Note: the PDK is modified. The flow below ran on IHP SG13G2 with a modified .lib file, in which the cells' delays, pin capacitances and power were randomly rescaled. The results are therefore not those of the original IHP SG13G2. The other PDK files (.lef, .gds, wire RC) are unchanged.

===== config.mk =====
export PLATFORM = ihp-sg13g2
export DESIGN_NAME = qec_round_sequencer
export DESIGN_NICKNAME = d
export VERILOG_FILES = /design/src/rtl/qec_round_sequencer.sv
export SDC_FILE = /design/constraint.sdc
export NUM_CORES = 1
export LEC_CHECK = 0
export BUFFER_PORTS_ARGS = -buffer_cell sg13g2_buf_2
export CORE_ASPECT_RATIO = 0.6
export CORE_MARGIN = 18
export CORE_UTILIZATION = 30
export DETAILED_ROUTE_END_ITERATION = 8
export LIB_FILES = /design/modified/sg13g2_stdcell_typ_1p20V_25C.lib
export PLACE_DENSITY = 0.62
export SKIP_LAST_GASP = 1
export SLEW_MARGIN = 20
export SYNTH_ARGS = -nofsm -noshare
export SYNTH_HDL_FRONTEND = slang
export SYNTH_SLANG_ARGS = --single-unit

===== constraint.sdc =====
create_clock -name CLK -period 1.1 [get_ports CLK]
set_input_delay 0.055 -clock CLK [delete_from_list [all_inputs] [get_ports CLK]]
set_output_delay 0.055 -clock CLK [all_outputs]
set_load 0.01 [all_outputs]

===== src/rtl/qec_round_sequencer.sv =====
// Round sequencer for the 5-qubit code: requests X/Y/Z syndromes, issues them to a
// fixed-latency decoder, folds corrections into a Pauli frame and publishes it.
module qec_round_sequencer #(
  parameter int NQ      = 5,
  parameter int SYN_W   = 4,
  parameter int DEC_LAT = 2,
  parameter int RND_W   = 4
) (
  input  logic             CLK,
  input  logic             RST,
  input  logic             start,
  input  logic             abort,
  input  logic [RND_W-1:0] rounds,
  output logic             busy,
  output logic             meas_req,
  output logic [1:0]       meas_axis,
  input  logic             syn_valid,
  output logic             syn_ready,
  input  logic [SYN_W-1:0] syndrome,
  output logic             dec_valid,
  output logic [1:0]       dec_axis,
  output logic [SYN_W-1:0] dec_ancilla,
  input  logic [NQ-1:0]    dec_correction,
  output logic [NQ-1:0]    frame_x,
  output logic [NQ-1:0]    frame_z,
  output logic [3:0]       fail_count,
  output logic             frame_valid,
  input  logic             frame_ready
);

  localparam logic [2:0] S_IDLE  = 3'd0;
  localparam logic [2:0] S_REQ   = 3'd1;
  localparam logic [2:0] S_ISSUE = 3'd2;
  localparam logic [2:0] S_WAIT  = 3'd3;
  localparam logic [2:0] S_DONE  = 3'd4;

  localparam logic [1:0] AX_X = 2'd0;
  localparam logic [1:0] AX_Z = 2'd2;

  localparam int              WC_W    = (DEC_LAT > 1) ? $clog2(DEC_LAT) : 1;
  localparam logic [WC_W-1:0] WC_LOAD = WC_W'(DEC_LAT - 1);

  logic [2:0]       state;
  logic [1:0]       axis;
  logic [RND_W-1:0] rcnt;
  logic [WC_W-1:0]  wcnt;

  assign busy        = (state != S_IDLE);
  assign meas_req    = (state == S_REQ);
  assign syn_ready   = (state == S_REQ);
  assign meas_axis   = axis;
  assign dec_valid   = (state == S_ISSUE);
  assign frame_valid = (state == S_DONE);

  // dec_axis/dec_ancilla double as the captured syndrome: loaded on the REQ
  // handshake, they are presented during ISSUE and hold until the next capture.
  // NOTE: all state below uses non-blocking assignments so every branch reads pre-edge values.
  always_ff @(posedge CLK) begin
    if (RST) begin
      state       <= S_IDLE;
      axis        <= AX_X;
      rcnt        <= '0;
      wcnt        <= '0;
      dec_axis    <= AX_X;
      dec_ancilla <= '0;
      frame_x     <= '0;
      frame_z     <= '0;
      fail_count  <= '0;
    end else if (abort && (state != S_IDLE)) begin
      state <= S_IDLE;
      axis  <= AX_X;
    end else begin
      case (state)
        S_IDLE: begin
          if (start && (rounds != '0)) begin
            frame_x    <= '0;
            frame_z    <= '0;
            fail_count <= '0;
            axis       <= AX_X;
            rcnt       <= rounds;
            state      <= S_REQ;
          end
        end
        S_REQ: begin
          if (syn_valid) begin
            dec_ancilla <= syndrome;
            dec_axis    <= axis;
            state       <= S_ISSUE;
          end
        end
        S_ISSUE: begin
          wcnt  <= WC_LOAD;
          state <= S_WAIT;
        end
        S_WAIT: begin
          if (wcnt != '0) begin
            wcnt <= wcnt - WC_W'(1);
          end else begin
            // Y corrections land in both halves of the frame.
            if (axis != AX_Z) frame_x <= frame_x ^ dec_correction;
            if (axis != AX_X) frame_z <= frame_z ^ dec_correction;
            if ((dec_ancilla != '0) && (dec_correction == '0) && (fail_count != 4'hF))
              fail_count <= fail_count + 4'd1;
            if (axis == AX_Z) begin
              axis  <= AX_X;
              rcnt  <= rcnt - RND_W'(1);
              state <= (rcnt == RND_W'(1)) ? S_DONE : S_REQ;
            end else begin
              axis  <= axis + 2'd1;
              state <= S_REQ;
            end
          end
        end
        S_DONE: begin
          if (frame_ready) state <= S_IDLE;
        end
        default: state <= S_IDLE;
      endcase
    end
  end

endmodule


===== ihp-sg13g2_excerpts/config.mk =====
# Excerpt of ihp-sg13g2/config.mk
# A value set with ?= is a default, which the design's own settings replace.
export DONT_USE_CELLS += \
sg13g2_lgcp_1 \
sg13g2_sighold \
sg13g2_slgcp_1 \
sg13g2_dfrbp_2
export CORE_MARGIN ?= 17.5
export PLACE_DENSITY ?= 0.65
export MIN_ROUTING_LAYER    ?= Metal2
export MAX_ROUTING_LAYER    ?= Metal5

===== ihp-sg13g2_excerpts/tech.lef =====
# Excerpt of ihp-sg13g2/lef/sg13g2_tech.lef
LAYER Metal1
  TYPE ROUTING ;
  DIRECTION HORIZONTAL ;
  PITCH 0.42 ;
  WIDTH 0.16 ;
END Metal1
LAYER Metal2
  TYPE ROUTING ;
  DIRECTION VERTICAL ;
  PITCH 0.48 ;
  WIDTH 0.20 ;
END Metal2
LAYER Metal3
  TYPE ROUTING ;
  DIRECTION HORIZONTAL ;
  PITCH 0.42 ;
  WIDTH 0.20 ;
END Metal3
LAYER Metal4
  TYPE ROUTING ;
  DIRECTION VERTICAL ;
  PITCH 0.48 ;
  WIDTH 0.20 ;
END Metal4
LAYER Metal5
  TYPE ROUTING ;
  DIRECTION HORIZONTAL ;
  PITCH 0.42 ;
  WIDTH 0.20 ;
END Metal5
# Excerpt of ihp-sg13g2/lef/sg13g2_stdcell.lef
SITE CoreSite
  CLASS CORE ;
  SIZE 0.48 BY 3.78 ;
END CoreSite

===== ihp-sg13g2_excerpts/setRC.tcl =====
# Excerpt of ihp-sg13g2/setRC.tcl
# kohm/um and pF/um, for estimates until the routed wires are extracted.
set_layer_rc -layer Metal2 -resistance 2.53519E-03 -capacitance 1.69121E-04
set_layer_rc -layer Metal3 -resistance 1.54329E-03 -capacitance 1.82832E-04
set_layer_rc -layer Metal4 -resistance 6.31424E-04 -capacitance 1.66454E-04
set_layer_rc -layer Metal5 -resistance 6.84051E-04 -capacitance 8.57431E-05
set_wire_rc -signal -resistance 2.07259E-03 -capacitance 1.73072E-04
set_wire_rc -clock -resistance 2.48603E-03 -capacitance 1.44812E-04

===== ihp-sg13g2_excerpts/modified/cells.lib =====
/* modified .lib: these are not the original PDK's values */
/* Excerpt of the modified library that the flow read. Cells: for some kinds of gate, the type with
   the most instances after synthesis (run 1). It also covers part of the worst setup path after
   synthesis (run 1). Some of that path's arcs have their delay table, with only the index points
   near the path's slews and loads. Of an arc's conditions, only those that set its delay on the
   path are kept. The other tables are samples, cut to their first index points. Everything else is
   left out. */
/* /design/modified/sg13g2_stdcell_typ_1p20V_25C.lib (modified) */
library (sg13g2_stdcell_typ_1p20V_25C) {
  delay_model : table_lookup;
  capacitive_load_unit (1,pf);
  leakage_power_unit : "1pW";
  time_unit : "1ns";
  voltage_unit : "1V";
  input_threshold_pct_fall : 50;
  input_threshold_pct_rise : 50;
  nom_voltage : 1.2;
  output_threshold_pct_fall : 50;
  output_threshold_pct_rise : 50;
  slew_lower_threshold_pct_fall : 20;
  slew_lower_threshold_pct_rise : 20;
  slew_upper_threshold_pct_fall : 80;
  slew_upper_threshold_pct_rise : 80;
  power_lut_template (POWER_7x7ds1) {
    variable_1 : input_transition_time;
    variable_2 : total_output_net_capacitance;
  }
  lu_table_template (TIMING_DELAY_7x7ds1) {
    variable_1 : input_net_transition;
    variable_2 : total_output_net_capacitance;
  }
  power_lut_template (passive_POWER_7x1ds1) {
    variable_1 : input_transition_time;
  }
  cell (sg13g2_a21oi_1) {
    area : 9.072;
    cell_leakage_power : 48.0803;
    pin (Y) {
      direction : "output";
      function : "!((A1*A2)+B1)";
      internal_power () {
        related_pin : "B1";
        rise_power (POWER_7x7ds1) {
          index_1 ("0.0186, 0.0966, 0.174");
          index_2 ("0.001, 0.0234, 0.039");
          values ( \
            "0.00141106, 0.0016926, 0.00166662", \
            "0.00137366, 0.00153601, 0.00156623", \
            "0.00147055, 0.00148784, 0.00152528" \
          );
        }
      }
    }
    pin (A1) {
      direction : "input";
      capacitance : 0.00220016;
      rise_capacitance : 0.00217972;
      fall_capacitance : 0.0022206;
    }
    pin (A2) {
      direction : "input";
      capacitance : 0.00222613;
      rise_capacitance : 0.00225995;
      fall_capacitance : 0.00219231;
    }
    pin (B1) {
      direction : "input";
      capacitance : 0.00210115;
      rise_capacitance : 0.00215262;
      fall_capacitance : 0.00204969;
    }
  }
  cell (sg13g2_a221oi_1) {
    area : 14.5152;
    pin (Y) {
      direction : "output";
      function : "!((A1*A2)+(B1*B2)+C1)";
      timing () {
        related_pin : "A2";
        timing_sense : negative_unate;
        timing_type : combinational;
        when : "(A1 * B1 * !B2 * !C1)";
        cell_rise (TIMING_DELAY_7x7ds1) {
          index_1 ("0.0186, 0.0966, 0.174");
          index_2 ("0.001, 0.0234, 0.039");
          values ( \
            "0.153021, 0.41058, 0.587607", \
            "0.192066, 0.451246, 0.62854", \
            "0.21859, 0.481456, 0.659033" \
          );
        }
      }
    }
    pin (A1) {
      direction : "input";
      capacitance : 0.00216558;
      rise_capacitance : 0.00214711;
      fall_capacitance : 0.00218405;
    }
    pin (A2) {
      direction : "input";
      capacitance : 0.0021918;
      rise_capacitance : 0.00222705;
      fall_capacitance : 0.00215656;
    }
    pin (B1) {
      direction : "input";
      capacitance : 0.00213491;
      rise_capacitance : 0.00212883;
      fall_capacitance : 0.00214098;
    }
    pin (B2) {
      direction : "input";
      capacitance : 0.00220503;
      rise_capacitance : 0.00225223;
      fall_capacitance : 0.00215784;
    }
    pin (C1) {
      direction : "input";
      capacitance : 0.00208481;
      rise_capacitance : 0.00214136;
      fall_capacitance : 0.00202825;
    }
  }
  cell (sg13g2_and2_1) {
    area : 9.072;
    cell_leakage_power : 99.0792;
    pin (X) {
      direction : "output";
      function : "(A*B)";
      timing () {
        related_pin : "A";
        timing_sense : positive_unate;
        timing_type : combinational;
        cell_rise (TIMING_DELAY_7x7ds1) {
          index_1 ("0.0186, 0.0966, 0.174");
          index_2 ("0.001, 0.0234, 0.039");
          values ( \
            "0.0662975, 0.135082, 0.178785", \
            "0.0984872, 0.168245, 0.211872", \
            "0.119611, 0.190195, 0.234048" \
          );
        }
      }
    }
    pin (A) {
      direction : "input";
      capacitance : 0.00203405;
      rise_capacitance : 0.0020355;
      fall_capacitance : 0.00203259;
    }
    pin (B) {
      direction : "input";
      capacitance : 0.0020289;
      rise_capacitance : 0.0020716;
      fall_capacitance : 0.00198619;
    }
  }
  cell (sg13g2_buf_1) {
    area : 7.2576;
    cell_leakage_power : 59.5712;
    pin (X) {
      direction : "output";
      function : "A";
      timing () {
        related_pin : "A";
        timing_sense : positive_unate;
        timing_type : combinational;
        cell_rise (TIMING_DELAY_7x7ds1) {
          index_1 ("0.0186, 0.0966");
          index_2 ("0.001, 0.0234, 0.039");
          values ( \
            "0.0626231, 0.145297, 0.200203", \
            "0.104548, 0.188027, 0.243023" \
          );
        }
      }
    }
    pin (A) {
      direction : "input";
      capacitance : 0.00239919;
      rise_capacitance : 0.00243029;
      fall_capacitance : 0.00236809;
    }
  }
  cell (sg13g2_dfrbpq_1) {
    area : 48.9888;
    cell_leakage_power : 224.627;
    pin (Q) {
      direction : "output";
      function : "IQ";
      timing () {
        related_pin : "CLK";
        timing_sense : non_unate;
        timing_type : rising_edge;
        cell_fall (TIMING_DELAY_7x7ds1) {
          index_1 ("0.0186, 0.0966");
          index_2 ("0.0234, 0.039, 0.0648");
          values ( \
            "0.273945, 0.319288, 0.394125", \
            "0.323377, 0.3689, 0.443698" \
          );
        }
      }
    }
    pin (CLK) {
      direction : "input";
      capacitance : 0.00265889;
      rise_capacitance : 0.00285058;
      fall_capacitance : 0.00243526;
      internal_power () {
        rise_power (passive_POWER_7x1ds1) {
          index_1 ("0.0186, 0.0966, 0.174");
          values ( \
            "0.00662808, 0.0063963, 0.00641214" \
          );
        }
      }
    }
    pin (D) {
      direction : "input";
      capacitance : 0.00136284;
      rise_capacitance : 0.00135315;
      fall_capacitance : 0.00137253;
    }
    pin (RESET_B) {
      direction : "input";
      capacitance : 0.00488319;
      rise_capacitance : 0.00489273;
      fall_capacitance : 0.00487524;
    }
    ff (IQ,IQN) {
      clear : "RESET_B'";
      clocked_on : "CLK";
      next_state : "D";
    }
  }
  cell (sg13g2_inv_1) {
    area : 5.4432;
    cell_leakage_power : 30.8716;
    pin (Y) {
      direction : "output";
      function : "!(A)";
      timing () {
        related_pin : "A";
        timing_sense : negative_unate;
        timing_type : combinational;
        cell_rise (TIMING_DELAY_7x7ds1) {
          index_1 ("0.0186, 0.0966, 0.174");
          index_2 ("0.001, 0.0234");
          values ( \
            "0.0189195, 0.0781051", \
            "0.0366467, 0.117189", \
            "0.0455026, 0.148148" \
          );
        }
      }
    }
    pin (A) {
      direction : "input";
      capacitance : 0.00223661;
      rise_capacitance : 0.00227698;
      fall_capacitance : 0.00219625;
    }
  }
  cell (sg13g2_mux2_1) {
    area : 18.144;
    cell_leakage_power : 115.779;
    pin (X) {
      direction : "output";
      function : "(!S*A0)+(S*A1)";
      timing () {
        related_pin : "A0";
        timing_sense : positive_unate;
        timing_type : combinational;
        cell_rise (TIMING_DELAY_7x7ds1) {
          index_1 ("0.0186, 0.0966");
          index_2 ("0.001, 0.0234");
          values ( \
            "0.115088, 0.217964", \
            "0.166823, 0.270183" \
          );
        }
      }
    }
    pin (A0) {
      direction : "input";
      capacitance : 0.00244688;
      rise_capacitance : 0.00248425;
      fall_capacitance : 0.00240951;
    }
    pin (A1) {
      direction : "input";
      capacitance : 0.00253846;
      rise_capacitance : 0.00257567;
      fall_capacitance : 0.00250124;
    }
    pin (S) {
      direction : "input";
      capacitance : 0.00444427;
      rise_capacitance : 0.004485;
      fall_capacitance : 0.00440355;
    }
  }
  cell (sg13g2_nand2_1) {
    area : 7.2576;
    cell_leakage_power : 43.0602;
    pin (Y) {
      direction : "output";
      function : "!(A*B)";
      timing () {
        related_pin : "A";
        timing_sense : negative_unate;
        timing_type : combinational;
        cell_rise (TIMING_DELAY_7x7ds1) {
          index_1 ("0.0186, 0.0966, 0.174");
          index_2 ("0.001, 0.0234");
          values ( \
            "0.0245354, 0.0938091", \
            "0.047202, 0.139874", \
            "0.0585136, 0.176373" \
          );
        }
      }
    }
    pin (A) {
      direction : "input";
      capacitance : 0.00282821;
      rise_capacitance : 0.00286909;
      fall_capacitance : 0.00278734;
    }
    pin (B) {
      direction : "input";
      capacitance : 0.00291856;
      rise_capacitance : 0.00303411;
      fall_capacitance : 0.002803;
    }
  }
  cell (sg13g2_nor2b_1) {
    area : 9.072;
    cell_leakage_power : 46.8929;
    pin (Y) {
      direction : "output";
      function : "!(A+!B_N)";
    }
    pin (A) {
      direction : "input";
      capacitance : 0.0026896;
      rise_capacitance : 0.00275759;
      fall_capacitance : 0.00262161;
    }
    pin (B_N) {
      direction : "input";
      capacitance : 0.00208466;
      rise_capacitance : 0.00211244;
      fall_capacitance : 0.00205688;
    }
  }
  cell (sg13g2_nor3_2) {
    area : 16.3296;
    pin (Y) {
      direction : "output";
      function : "!(A+B+C)";
      timing () {
        related_pin : "B";
        timing_sense : negative_unate;
        timing_type : combinational;
        cell_rise (TIMING_DELAY_7x7ds1) {
          index_1 ("0.0186, 0.0966");
          index_2 ("0.001, 0.0468, 0.078");
          values ( \
            "0.0569338, 0.237068, 0.357848", \
            "0.0785344, 0.262669, 0.383926" \
          );
        }
      }
    }
    pin (A) {
      direction : "input";
      capacitance : 0.00529891;
      rise_capacitance : 0.0052384;
      fall_capacitance : 0.00535943;
    }
    pin (B) {
      direction : "input";
      capacitance : 0.00529166;
      rise_capacitance : 0.00529014;
      fall_capacitance : 0.00529316;
    }
    pin (C) {
      direction : "input";
      capacitance : 0.0051261;
      rise_capacitance : 0.0052837;
      fall_capacitance : 0.0049685;
    }
  }
  cell (sg13g2_o21ai_1) {
    area : 9.072;
    cell_leakage_power : 74.7176;
    pin (Y) {
      direction : "output";
      function : "!((A1+A2)*B1)";
      timing () {
        related_pin : "B1";
        timing_sense : negative_unate;
        timing_type : combinational;
        when : "(!A1 * A2)";
        cell_fall (TIMING_DELAY_7x7ds1) {
          index_1 ("0.0186, 0.0966");
          index_2 ("0.001, 0.0234");
          values ( \
            "0.0482414, 0.198165", \
            "0.0810835, 0.26055" \
          );
        }
      }
      internal_power () {
        related_pin : "B1";
        rise_power (POWER_7x7ds1) {
          index_1 ("0.0186, 0.0966");
          index_2 ("0.001, 0.0234, 0.039");
          values ( \
            "0.00144996, 0.00188966, 0.00188313", \
            "0.00131865, 0.00168758, 0.00172094" \
          );
        }
      }
    }
    pin (A1) {
      direction : "input";
      capacitance : 0.0023938;
      rise_capacitance : 0.00245957;
      fall_capacitance : 0.00232803;
    }
    pin (A2) {
      direction : "input";
      capacitance : 0.00237183;
      rise_capacitance : 0.00250455;
      fall_capacitance : 0.0022391;
    }
    pin (B1) {
      direction : "input";
      capacitance : 0.00227884;
      rise_capacitance : 0.00234273;
      fall_capacitance : 0.00221494;
    }
  }
  cell (sg13g2_or3_1) {
    area : 12.7008;
    cell_leakage_power : 76.8115;
    pin (X) {
      direction : "output";
      function : "(A+B+C)";
      timing () {
        related_pin : "A";
        timing_sense : positive_unate;
        timing_type : combinational;
        cell_fall (TIMING_DELAY_7x7ds1) {
          index_1 ("0.0186, 0.0966, 0.174, 0.3294");
          index_2 ("0.001, 0.0234");
          values ( \
            "0.135624, 0.212067", \
            "0.163172, 0.239773", \
            "0.182404, 0.260211", \
            "0.210754, 0.291851" \
          );
        }
      }
    }
    pin (A) {
      direction : "input";
      capacitance : 0.00189379;
      rise_capacitance : 0.00190151;
      fall_capacitance : 0.00188607;
    }
    pin (B) {
      direction : "input";
      capacitance : 0.00184517;
      rise_capacitance : 0.001872;
      fall_capacitance : 0.00181834;
    }
    pin (C) {
      direction : "input";
      capacitance : 0.00175425;
      rise_capacitance : 0.00182455;
      fall_capacitance : 0.00168395;
    }
  }
  cell (sg13g2_tiehi) {
    area : 7.2576;
    cell_leakage_power : 26.1297;
    pin (L_HI) {
      direction : "output";
      function : "1";
    }
  }
}

# results with the modified .lib
Word-level counts from Yosys, hierarchy flattened
Index checks and enable logic that the tools add are counted.

operators by class
  equal/unequal tests = 16
  $add $sub $neg = 4
  bitwise gates (word level) = 3
  muxes and demuxes = 28
  reductions and logical operators = 21

operators by type and width
  kind                                                 count
  2-to-1 mux 5 bit                                     5
  2-to-1 mux 4 bit                                     6
  case mux 5 bit (2 select lines)                      2
  AND reduction 5 bit                                  4
  2-to-1 mux 3 bit                                     6
  case mux 4 bit (2 select lines)                      2
  case mux 3 bit (5 select lines)                      1
  != test 2 bit, second input constant                 7
  XOR 5 bit                                            2
  nonzero test 4 bit                                   2
  equality test 3 x 2 -> 1 bit, second input constant  2
  2-to-1 mux 2 bit                                     3
  AND reduction 3 bit                                  2
  nonzero test 2 bit                                   3
  zero test 5 bit                                      1
  adder 4 x 1 -> 4 bit, second input constant          1
  equality test 4 x 1 -> 1 bit, second input constant  1
  logical AND 1 bit                                    4
  != test 2 x 1 -> 1 bit, second input constant        2
  != test 4 bit, second input constant                 1
  case mux 2 bit (2 select lines)                      1
  AND reduction 4 bit                                  1
  subtractor 4 x 1 -> 4 bit, second input constant     1
  equality test 3 x 1 -> 1 bit, second input constant  1
  11 further kinds                                     11

storage, ports and cells
  logic and storage cells = 81
  input port bits = 19
  register bits after elaboration = 30
  output and inout bits = 27

Longest topological paths before layout
Gate-level depths: netlist (run 1).

  depth after elaboration = 6
  depth in mapped cells = 6
  gate-level depth less buffers = 5

Worst setup path before layout (run 1)
No wires, ideal clock.

  kind = register to register
  from = register state[0]
  to = register rcnt[0]
  period minus slack after synthesis = 1.207 ns
  stages on the path, launching flop included = 6
  arrival time = 1.015 ns
  buffers on the path = 0
  slack = -0.107 ns
  setup time = 0.192 ns
  cells stage by stage = dfrbpq_1 or3_1 nor3_2 a21o_2 o21ai_1 a221oi_1

on the way
  longest elaborated chain between the ends = 4
  elaborated cells between the ends (all ways) = 11
  classes of those cells = eq/ne (4); mux (1); bitwise (1); reduce/logical (5)

ends and longest elaborated chain
  element                               RTL line  source
  from (decl)                           43        logic [2:0] state;
  from (signal assigned)                107       state <= (rcnt == RND_W'(1)) ? S_DONE : S_REQ;
  nonzero test 3 bit                    -
  named net busy                        14        output logic busy,
  logical AND 1 bit                     69        end else if (abort && (state != S_IDLE)) begin
  inverter 1 bit (no source line)       -
  AND reduction 5 bit (no source line)  -
  to (signal assigned)                  80        rcnt <= rounds;
  to (signal assigned)                  106       rcnt <= rcnt - RND_W'(1);
  to (decl)                             45        logic [RND_W-1:0] rcnt;

The timed path passes the listed nets, and every way through them passes these cells.
A chain may end at the register's enable or synchronous reset.

Final worst setup path (run 1)
  from = register state[0]
  to = register frame_x[0]

on the way
  longest elaborated chain between the ends = 4
  elaborated cells between the ends (all ways) = 11
  classes of those cells = eq/ne (4); mux (1); bitwise (1); reduce/logical (5)

ends and longest elaborated chain
  element                                                      RTL line  source
  branches (longest 4 deep; another with AND reduction 5 bit)  -
  to (signal assigned)                                         100       if (axis != AX_Z) frame_x <= frame_x ^ dec_correction;
  to (decl)                                                    24        output logic [NQ-1:0] frame_x,

Several ways; the timed one is not identified.

Cells and area after synthesis (run 1), for the excerpt's cell types
cells by type
  library cell      count  total area (um^2)
  o21ai_1           35     317.5
  dfrbpq_1          30     1,469.7
  a21oi_1           30     272.2
  nand2_1           22     159.7
  nor2b_1           15     136.1
  buf_1             5      36.3
  inv_1             5      27.2
  nor3_2            4      65.3
  or3_1             4      50.8
  mux2_1            3      54.4
  and2_1            2      18.1
  a221oi_1          1      14.5
  tiehi             1      7.3
  other types (17)  50     497.0
  all cells         207    3,126.1

Slew, load and delay along the worst setup path after synthesis (run 1)
No wires, ideal clock.

start of the path
  kind = register to register
  clock arrival at the launching flip-flop = 0.0000 ns

arcs
  library cell  pins    transitions  slew at the input (ns)  load (pF)  cell delay (ns)
  dfrbpq_1      CLK->Q  rise->fall   0.0000                  0.0248     0.2662
  or3_1         A->X    fall->fall   0.1086                  0.0173     0.2221
  nor3_2        B->Y    fall->rise   0.0787                  0.0140     0.1255
  a21o_2        B1->X   rise->rise   0.1115                  0.0132     0.1511
  o21ai_1       B1->Y   rise->fall   0.0614                  0.0022     0.0748
  a221oi_1      A2->Y   fall->rise   0.0549                  0.0014     0.1753

at the end point
  arrival time = 1.0150 ns
  data required time = 0.9080 ns
  slack = -0.1070 ns

# results with the modified .lib
==> results of run 1 <==
## power groups by stage
| stage | clock (mW) | sequential, mW | combinational, mW |
|---|---|---|---|
| after floorplan | 0 | 0.928 | 0.106 |
| after global placement | 0 | 0.929 | 0.194 |
| after detailed placement | 0 | 0.930 | 0.197 |
| after CTS | 0.548 | 0.915 | 0.225 |
| after global routing | 0.601 | 0.917 | 0.286 |
| final | 0.526 | 0.916 | 0.257 |
## worst paths after layout
check,endpoint,cells past startpoint
hold reg to reg,frame_x[3]$_SDFFE_PP0P_,1
setup / recovery,frame_x[0]$_SDFFE_PP0P_,6
setup reg to reg,frame_x[0]$_SDFFE_PP0P_,6
hold / removal,frame_z[0]$_SDFFE_PP0P_,3
## cell type report
| type | instances | area (sq um) |
|---|---|---|
| clock buffer | 11 | 148.8 |
| clock inverter | 5 | 27.22 |
| fill | 633 | 5434 |
| inverter | 5 | 27.22 |
| multi-input combinational | 162 | 1637 |
| sequential | 30 | 1475 |
| tie | 30 | 217.7 |
| timing repair buffer | 101 | 976.1 |
## cells by family after synthesis
kind of cell	count (synthesis)	synth area share, %
AO/OA/AOI/OAI	72	21.59
flip-flops	30	47.01
buffers and inverters	14	3.541
other	1	0.2322
AND/OR/NAND/NOR	87	25.89
multiplexers	3	1.741
## layout by cell type (no fill, tap or decap), types with 2 or more instances in the layout
cell,Yosys,final
dlygate4sd3_1,0,5
nor2_1,13,7
or2_1,3,3
dfrbpq_2,0,3
a22oi_1,4,4
nor3_2,4,5
nor3_1,4,3
nor2b_1,15,14
nand2b_1,4,3
o21ai_1,35,35
mux2_1,3,3
dfrbpq_1,30,27
buf_4,2,11
and2_1,2,2
nor2_2,1,7
inv_1,5,10
buf_1,5,37
nand2b_2,1,2
buf_8,0,3
a21oi_1,30,21
nand3b_1,3,3
a21oi_2,0,9
nand2_1,22,19
nand3_1,3,3
tiehi,1,30
buf_2,2,55
nor4_1,5,5
or3_1,4,4
nand2_2,0,3
## worst min-delay path, stage by stage
cell	delay (ns)
buf_2	0.10
nand2_1	0.05
o21ai_1	0.09
## routing by layer
layer,track usage (%),vias to the layer above
Metal1,-,995
Metal2,12.76,816
Metal3,9.875,16
Metal4,0,0
Metal5,0,-
## what timing repair did
action,4_1_cts,5_1_grt
hold buffers,4,1
endpoints found under the hold margin,4,1
setup buffers,3,7
endpoints found under the setup margin,30,33
gates resized for setup,14,14
pin swaps,13,19
## registers in the layout (all words and copies together) (netlist names)
name and cells:
fail_count 4, meas_axis 2, rcnt 4, state 3, frame_z 5, dec_axis 2, frame_x 5, wcnt 1
dec_ancilla 4
==> reports/metrics.cfg, run 1 <==
[detailed_routing]
wl_metal3_mm=3.799
metal2_length_mm=3.668
drt-vias-per-instance=5.311
drt_first_pass_iters=4
postRouteAntennaNets=0
routed_wl_mm=7.536
metal4_length_um=67
maxUsedRoutingLayer=Metal4
route.detailed.drc=0
wl_per_cell_um=21.91
first_iter_violations=91
routed-via-count=1827

[timing]
tightest_slew_ns=0.3033
holdWs_ns=0.05608
hold_viol=0
min_period_over_period_pct=115.6
setup_violations=28
rsz0062_at_grt=yes
setup_ws_ns=-0.1720
fin_tns_setup_ns=-2.911
period_needed_ns=1.272
maxSlewViolCount=0
relSlewSlack_pct=87.90
drv_fanout=0
final.setup_skew_ns=0.01046
max_freq_mhz=786.2

[grt]
grt_use_total_pct=5.560
grt_pass1_wl_mm=11.75
overflow=0
antenna_found_initial=0
grt_pass1_vias=1949
grt_max_degree=9

[synthesis]
synth_seq_cells=30
synthCells=207
synth_area_leaders=dfrbpq_1, o21ai_1, a21oi_1, nand2_1, nor2b_1
ys_seq_area_share_pct=47.01
yosysMostFrequentCell=o21ai_1
synth_ff_type=dfrbpq_1
avgSynthCellArea_sq_um=15.10
yosys_warnings=1
syn-cell-area_sq_um=3126
synth_cell_types=30
yosys.area.top_type=dfrbpq_1
synth.top_cell.area_share_pct=47.01
synthTopCellsByCount=o21ai_1, a21oi_1, dfrbpq_1

[critical_path]
cp-end-kind=flip-flop
r2r_start=state[0]$_SDFFE_PP0P_
crit_fanout=5
crit_start=state[0]$_SDFFE_PP0P_
cp.required_ns=1.22
crit_arrival_ns=1.39
timing.reg2reg.setup_slack_ns=-0.17
critPathTopFamily=simple AND/OR/NAND/NOR gates
crit_path_max_incr_delay_ns=0.27
path_cells=or3_1 -> nor3_2 -> nor2_2 -> buf_2 -> o21ai_1 -> o21ai_1
slowest_stage=dfrbpq_2
critPathBufInv=1
worst_path_most_repeated_cell=o21ai_1
cp-start-kind=flip-flop
path_class=flip-flop to flip-flop

[cells_and_area]
drive_above_1_share_pct=29.65
synthToLayoutAreaGrowth_pct=44.23
stdcell_count=344
final_core_util_pct=45.35
final_area_sq_um=4509
antenna_cells=0
fin_nets=358

[hold_path]
min_from=dec_correction[0]
min-delay-path-class=input pin to flip-flop

[floorplan]
initial_core_util_pct=31.44
die_height_um=115.1
placementRows=20
tap_cells=0
core_area_sq_um=9943
dieWidth_um=167.8
dieArea_sq_um=19310
io_pins=46

[pwr]
clockPowerShare_pct=31.0
power_leakage_nw=164.6
p_total_mw=1.698
swShare_pct=26.28
power_frac_seq_pct=53.9
combPwrFrac_pct=15.1
vdd_ir_drop_max_mv=1.883
power_density_nw_per_um2=376.7
internal-power_mw=1.252
switching_power_mw=0.4463

[clock_network]
cts-root-buf=buf_4
clk_pin_slew_ns=0.05
cts_made_buffers=9
clock_latency_ns=0.30
htree_levels=3
clockBufferDepth=2
cts.sinks=30
cts_tree=done

[placed_design]
dpl_cell_area_sq_um=4017
place_ws_ns=-0.1363
dpl.cell_count=315
port_buffers=45
dp_hpwl_mm=5.870
place_congestion=0.5209

[job]
maxCapViolCount=0

[run_status]
status=complete, but fails checks
violations=negative setup slack

Note: power is estimated with default switching activity, not from simulation.
==> run 2: changes to the inputs <==
--- a/config.mk
+++ b/config.mk
@@ -8,10 +8,10 @@
 export BUFFER_PORTS_ARGS = -buffer_cell sg13g2_buf_2
 export CORE_ASPECT_RATIO = 0.6
 export CORE_MARGIN = 18
-export CORE_UTILIZATION = 30
+export CORE_UTILIZATION = 25
 export DETAILED_ROUTE_END_ITERATION = 8
 export LIB_FILES = /design/modified/sg13g2_stdcell_typ_1p20V_25C.lib
-export PLACE_DENSITY = 0.62
+export PLACE_DENSITY = 0.55
 export SKIP_LAST_GASP = 1
 export SLEW_MARGIN = 20
 export SYNTH_ARGS = -nofsm -noshare
# results with the modified .lib
==> run 2 against run 1 <==
The run still ends with negative setup slack unresolved. Sequential power about the same. Fmax rose by 2.0%. Total power increased by 15%. Routed wire length decreased by 1.4%. Clock power increased by 50%. Critical path type unchanged. Largest cell class unchanged. Largest power group unchanged. Highest routed layer unchanged.
==> reports/metrics.cfg, run 2 (synthesis results as in run 1) <==
[run_status]
status=complete, but fails checks
violations=negative setup slack

[clock_network]
cts_hold_buffers=0  ; -4
cts_tree=done
clk_pin_slew_ns=0.03  ; -0.02 ns
cts_made_buffers=9  ; unchanged
htree_levels=3  ; unchanged
clock_latency_ns=0.23  ; -0.07 ns
cts.sinks=30  ; unchanged
clockBufferDepth=2  ; unchanged
cts-root-buf=buf_8

[cells_and_area]
final_core_util_pct=37.82  ; -7.5 points
top_regs=frame_x: 5 flops, frame_z: 5 flops
antenna_cells=0  ; unchanged
num-fill-cells=804  ; +27%
final_common_cell=buf_2
fin_nets=354  ; -1.1%
synthToLayoutAreaGrowth_pct=44.86
layout_common_cells=buf_2, buf_1, o21ai_1
drive_above_1_share_pct=28.82  ; -0.83 points

[timing]
setup_ws_ns=-0.1467  ; +0.02535 ns
holdWs_ns=0.04576  ; -0.01032 ns
setup_violations=24  ; -14%
hold_viol=0  ; unchanged
relSlewSlack_pct=90.53  ; +2.6 points
period_needed_ns=1.247  ; -0.02535 ns
min_period_over_period_pct=113.3  ; -2.3 points
max_freq_mhz=802.1  ; +2.0%
tightest_slew_ns=0.2374  ; -0.06586 ns
final.setup_skew_ns=0.004035  ; -0.006425 ns
drv_fanout=0  ; unchanged
rsz0062_at_grt=yes
maxSlewViolCount=0  ; unchanged

[placed_design]
place_congestion=0.5178  ; -0.60%
port_buffers=45  ; unchanged
dp_hpwl_mm=5.900  ; +0.51%

[pwr]
power_density_nw_per_um2=432.2  ; +15%
power_leakage_nw=221.2  ; +34%
vdd_ir_drop_max_mv=5.208  ; +180%

[floorplan]
dieArea_sq_um=22120  ; +15%
io_pins=46  ; unchanged
tap_cells=0  ; unchanged
initial_core_util_pct=26.11  ; -5.3 points
dieWidth_um=180.4  ; +7.5%
die_height_um=122.6  ; +6.6%
core_area_sq_um=11980  ; +20%
placementRows=22  ; +10%

[critical_path]
cp-end-kind=flip-flop
crit_fanout=5  ; unchanged
reg2reg_depth=7  ; +1
cp-start-kind=flip-flop
crit_start=state[1]$_SDFFE_PP0P_
crit_arrival_ns=1.31  ; -0.08 ns
r2r_start=state[1]$_SDFFE_PP0P_
path_class=flip-flop to flip-flop
cp.required_ns=1.16  ; -0.06 ns

[detailed_routing]
postRouteAntennaNets=0  ; unchanged
route.detailed.drc=0  ; unchanged
routed-via-count=1818  ; -0.49%
first_iter_violations=69  ; -24%
drt_first_pass_iters=4  ; unchanged
wl_per_cell_um=21.86  ; -0.22%
routed_wl_mm=7.432  ; -1.4%
drt-vias-per-instance=5.347  ; +0.68%

[job]
maxCapViolCount=0  ; unchanged

[hold_path]
hold_depth=3  ; unchanged
min-delay-path-class=input pin to flip-flop
min_from=syndrome[1]

[grt]
grt_pass1_wl_mm=11.77  ; +0.19%
grt_pass1_vias=1957  ; +0.41%
grt_max_degree=9  ; unchanged
grt_use_total_pct=4.730  ; -0.83 points
overflow=0  ; unchanged
antenna_found_initial=0  ; unchanged

==> run 2: worst paths after layout <==
path / slack (ns) / to
setup / recovery: -0.15 / rcnt[1]$_SDFFE_PP0P_
hold / removal: 0.05 / dec_ancilla[1]$_SDFFE_PP0P_
setup reg to reg: -0.15 / rcnt[1]$_SDFFE_PP0P_
hold reg to reg: 0.41 / frame_x[1]$_SDFFE_PP0P_
==> run 2: critical path, cell delays in order (launching register included) <==
cell	delay (ns)
dfrbpq_2	0.26
or3_1	0.17
nor3_2	0.15
a21o_2	0.16
buf_2	0.12
buf_8	0.10
nand2_1	0.05
a21oi_1	0.08
==> run 2: per-stage QoR <==
stage               cells  instance area [sq um]  power [mW]  setup TNS [ns]  setup WS (ns)
finish                340                   4529       1.957          -2.139        -0.1467
global route          340                   4529       2.060          -4.722        -0.2381
CTS                   339                   4402       1.953          -1.288       -0.08952
detailed placement    319                   4075       1.138          -1.720        -0.1204
global placement      319                   4075       1.139          -1.257        -0.1002
floorplan             236                   3346       1.033         -0.4602       -0.05295
==> run 2: final cells by class <==
cell class,count,area (sq um),share of cell area [%]
flip-flops and latches,30,1475,32.57
repair buffers,97,930.8,20.55
clock buffers,11,230.4,5.088
tie cells,30,217.7,4.808
multi-input cells,162,1620,35.78
inverters,5,27.22,0.6010
clock inverters,5,27.22,0.6010
==> run 2: timing repair <==
action | in CTS | in global routing
setup endpoints to repair | 27 | 33
setup buffers | 4 | 2
gates resized for setup | 7 | 14
pin swaps | 8 | 12
==> run 2: per-layer routing <==
metal,part of all wire (%),routed length [um],vias to the layer above,global-route usage (%)
Metal4,1.3,100,0,0
Metal3,52,3891,26,9.145
Metal2,46,3439,803,9.790
Metal1,-,-,989,-
Metal5,0,0,-,0
==> run 2: power by group <==
| part | internal [mW] | switching, mW | total, mW |
|---|---|---|---|
| combinational | 0.103 | 0.144 | 0.247 |
| sequential | 0.905 | 0.0136 | 0.919 |
| clock | 0.456 | 0.334 | 0.791 |
| total | 1.46 | 0.492 | 1.96 |
==> run 3: changes to the inputs <==
--- a/config.mk
+++ b/config.mk
@@ -8,10 +8,11 @@
 export BUFFER_PORTS_ARGS = -buffer_cell sg13g2_buf_2
 export CORE_ASPECT_RATIO = 0.6
 export CORE_MARGIN = 18
-export CORE_UTILIZATION = 25
+export CORE_UTILIZATION = 45
 export DETAILED_ROUTE_END_ITERATION = 8
 export LIB_FILES = /design/modified/sg13g2_stdcell_typ_1p20V_25C.lib
-export PLACE_DENSITY = 0.55
+export MAX_ROUTING_LAYER = Metal4
+export PLACE_DENSITY = 0.83
 export SKIP_LAST_GASP = 1
 export SLEW_MARGIN = 20
 export SYNTH_ARGS = -nofsm -noshare
# results with the modified .lib
==> run 3 against run 2 <==
The run still ends with negative setup slack unresolved. Total power down 13%. Die area down 35%. Clock-buffer cell count unchanged. Register-to-register slack worse by 0.09 ns. Critical endpoint is now fail_count[0]$_SDFFE_PP0P_. Sequential power about the same. Critical path depth unchanged. Global-route usage up 5.8 points. Largest cell class unchanged. Critical path type unchanged.
==> reports/metrics.cfg, run 3 (synthesis results as in run 1) <==
[run_status]
status=complete, but fails checks
violations=negative setup slack

[critical_path]
path_class=flip-flop to flip-flop
cp-start-kind=flip-flop
crit_arrival_ns=1.46  ; +0.15 ns
path_cells=or3_1 -> nor3_2 -> nor2_2 -> buf_4 -> buf_1 -> o21ai_1 -> a21oi_1
crit_fanout=5  ; unchanged
critPathBufInv=2  ; unchanged
cp-end-kind=flip-flop
critPathTopFamily=simple AND/OR/NAND/NOR gates
slowest_stage=dfrbpq_2
crit_path_max_incr_delay_ns=0.27  ; about the same
cp.required_ns=1.23  ; +0.07 ns

[timing]
setup_ws_ns=-0.2365  ; -0.08986 ns
maxSlewViolCount=0  ; unchanged
min_period_over_period_pct=121.5  ; +8.2 points
period_needed_ns=1.337  ; +0.08986 ns
setup_violations=22  ; -8.3%
tightest_slew_ns=0.3321  ; +0.09463 ns
hold_viol=0  ; unchanged
drv_fanout=0  ; unchanged
max_freq_mhz=748.2  ; -6.7%
final.setup_skew_ns=0.01166  ; +0.007624 ns
rsz0062_at_grt=yes
relSlewSlack_pct=86.76  ; -3.8 points

[floorplan]
initial_core_util_pct=48.29  ; +22 points
placementRows=16  ; -27%
dieArea_sq_um=14440  ; -35%
core_area_sq_um=6474  ; -46%
dieWidth_um=143.6  ; -20%
die_height_um=100.6  ; -18%
io_pins=46  ; unchanged
tap_cells=0  ; unchanged

[cells_and_area]
drive_above_1_share_pct=29.34  ; +0.52 points
final_common_cell=buf_2
num-fill-cells=314  ; -61%
seqCellArea_sq_um=1475  ; unchanged
multi_input_area_sq_um=1646  ; +1.6%
synthToLayoutAreaGrowth_pct=46.49
final_core_util_pct=70.74  ; +33 points
top_regs=frame_x: 5 flops, frame_z: 5 flops
antenna_cells=0  ; unchanged
fin_nets=365  ; +3.1%
layout_common_cells=buf_2, buf_1, o21ai_1

[pwr]
power_leakage_nw=68.67  ; -69%
power_density_nw_per_um2=370.3  ; -14%
vdd_ir_drop_max_mv=5.021  ; -3.6%

[grt]
antenna_found_initial=0  ; unchanged
grt_use_total_pct=10.53  ; +5.8 points
overflow=0  ; unchanged
grt_pass1_vias=1999  ; +2.1%
grt_pass1_wl_mm=11.90  ; +1.1%
grt_max_degree=9  ; unchanged

[clock_network]
cts_made_buffers=9  ; unchanged
cts_tree=done
clk_pin_slew_ns=0.05  ; +0.02 ns
htree_levels=3  ; unchanged
clock_latency_ns=0.30  ; +0.07 ns
clockBufferDepth=2  ; unchanged
cts.sinks=30  ; unchanged
cts-root-buf=buf_4

[detailed_routing]
first_iter_violations=247  ; +260%
metal4_length_um=267  ; +170%
drt_first_pass_iters=4  ; unchanged
routed-via-count=1937  ; +6.5%
postRouteAntennaNets=0  ; unchanged
wl_metal3_mm=3.500  ; -10%
route.detailed.drc=0  ; unchanged
routed_wl_mm=7.693  ; +3.5%
wl_per_cell_um=21.92  ; +0.27%
metal2_length_mm=3.925  ; +14%
drt-vias-per-instance=5.519  ; +3.2%

[placed_design]
dp_hpwl_mm=5.714  ; -3.2%
place_ws_ns=-0.1263  ; -0.005866 ns
port_buffers=45  ; unchanged
place_congestion=0.6404  ; +24%

[hold_path]
min-delay-path-class=input pin to flip-flop

[job]
maxCapViolCount=0  ; unchanged

run 3: power breakdown:
part           internal, mW  total (mW)  switching, mW
clock network         0.244       0.525          0.280
logic                 0.102       0.254          0.153
registers             0.902       0.917         0.0153
total                  1.25        1.70          0.449
run 3: metrics by stage:
stage	std cells	TNS [ns]	hold WS, ns	total power, mW	cell area [sq um]
6_report	351	-2.916	0.01769	1.696	4580
5_1_grt	351	-5.340	0.003064	1.794	4580
4_1_cts	342	-1.722	0.003967	1.669	4385
3_5_place_dp	313	-1.997	0.2771	1.125	4001
3_3_place_gp	313	-0.6338	0.2701	1.118	4001
2_1_floorplan	236	-0.4602	0.1840	1.033	3346
run 3: repair_timing:
item | CTS | global route
endpoints found under the hold margin | 6 | 1
setup buffers | 10 | 14
gates resized for setup | 10 | 24
setup endpoints to repair | 27 | 34
cloned | 0 | 0
hold buffers | 5 | 1
pin swaps | 8 | 23
run 3: routing by layer:
metal	share of wire (%)	track usage [%]
Metal2	51	18.41
Metal3	45	12.40
Metal4	3.5	0.1346
Metal5	0	-
run 3: worst reg2reg max path: stages (launching register included):
cell and delay, ns:
dfrbpq_2 0.27, or3_1 0.18, nor3_2 0.14, nor2_2 0.09
buf_4 0.11, buf_1 0.09, o21ai_1 0.15, a21oi_1 0.12
run 3: worst paths after layout:
| check | from | to | slack (ns) | cells after the start |
|---|---|---|---|---|
| hold reg to reg | frame_x[0]$_SDFFE_PP0P_ | frame_x[0]$_SDFFE_PP0P_ | 0.41 | 1 |
| setup / recovery | state[2]$_SDFFE_PP0P_ | fail_count[0]$_SDFFE_PP0P_ | -0.24 | 7 |
| hold / removal | RST | wcnt$_SDFFE_PP0P_ | 0.02 | 2 |
| setup reg to reg | state[2]$_SDFFE_PP0P_ | fail_count[0]$_SDFFE_PP0P_ | -0.24 | 7 |
run 3: cell type report:
cell class | count | area share [%]
Sequential cell | 30 | 32.21
Inverter | 5 | 0.5943
Tie cell | 30 | 4.754
Clock buffer | 11 | 3.249
Timing Repair Buffer | 108 | 22.66
Multi-Input combinational cell | 162 | 35.94
Clock inverter | 5 | 0.5943
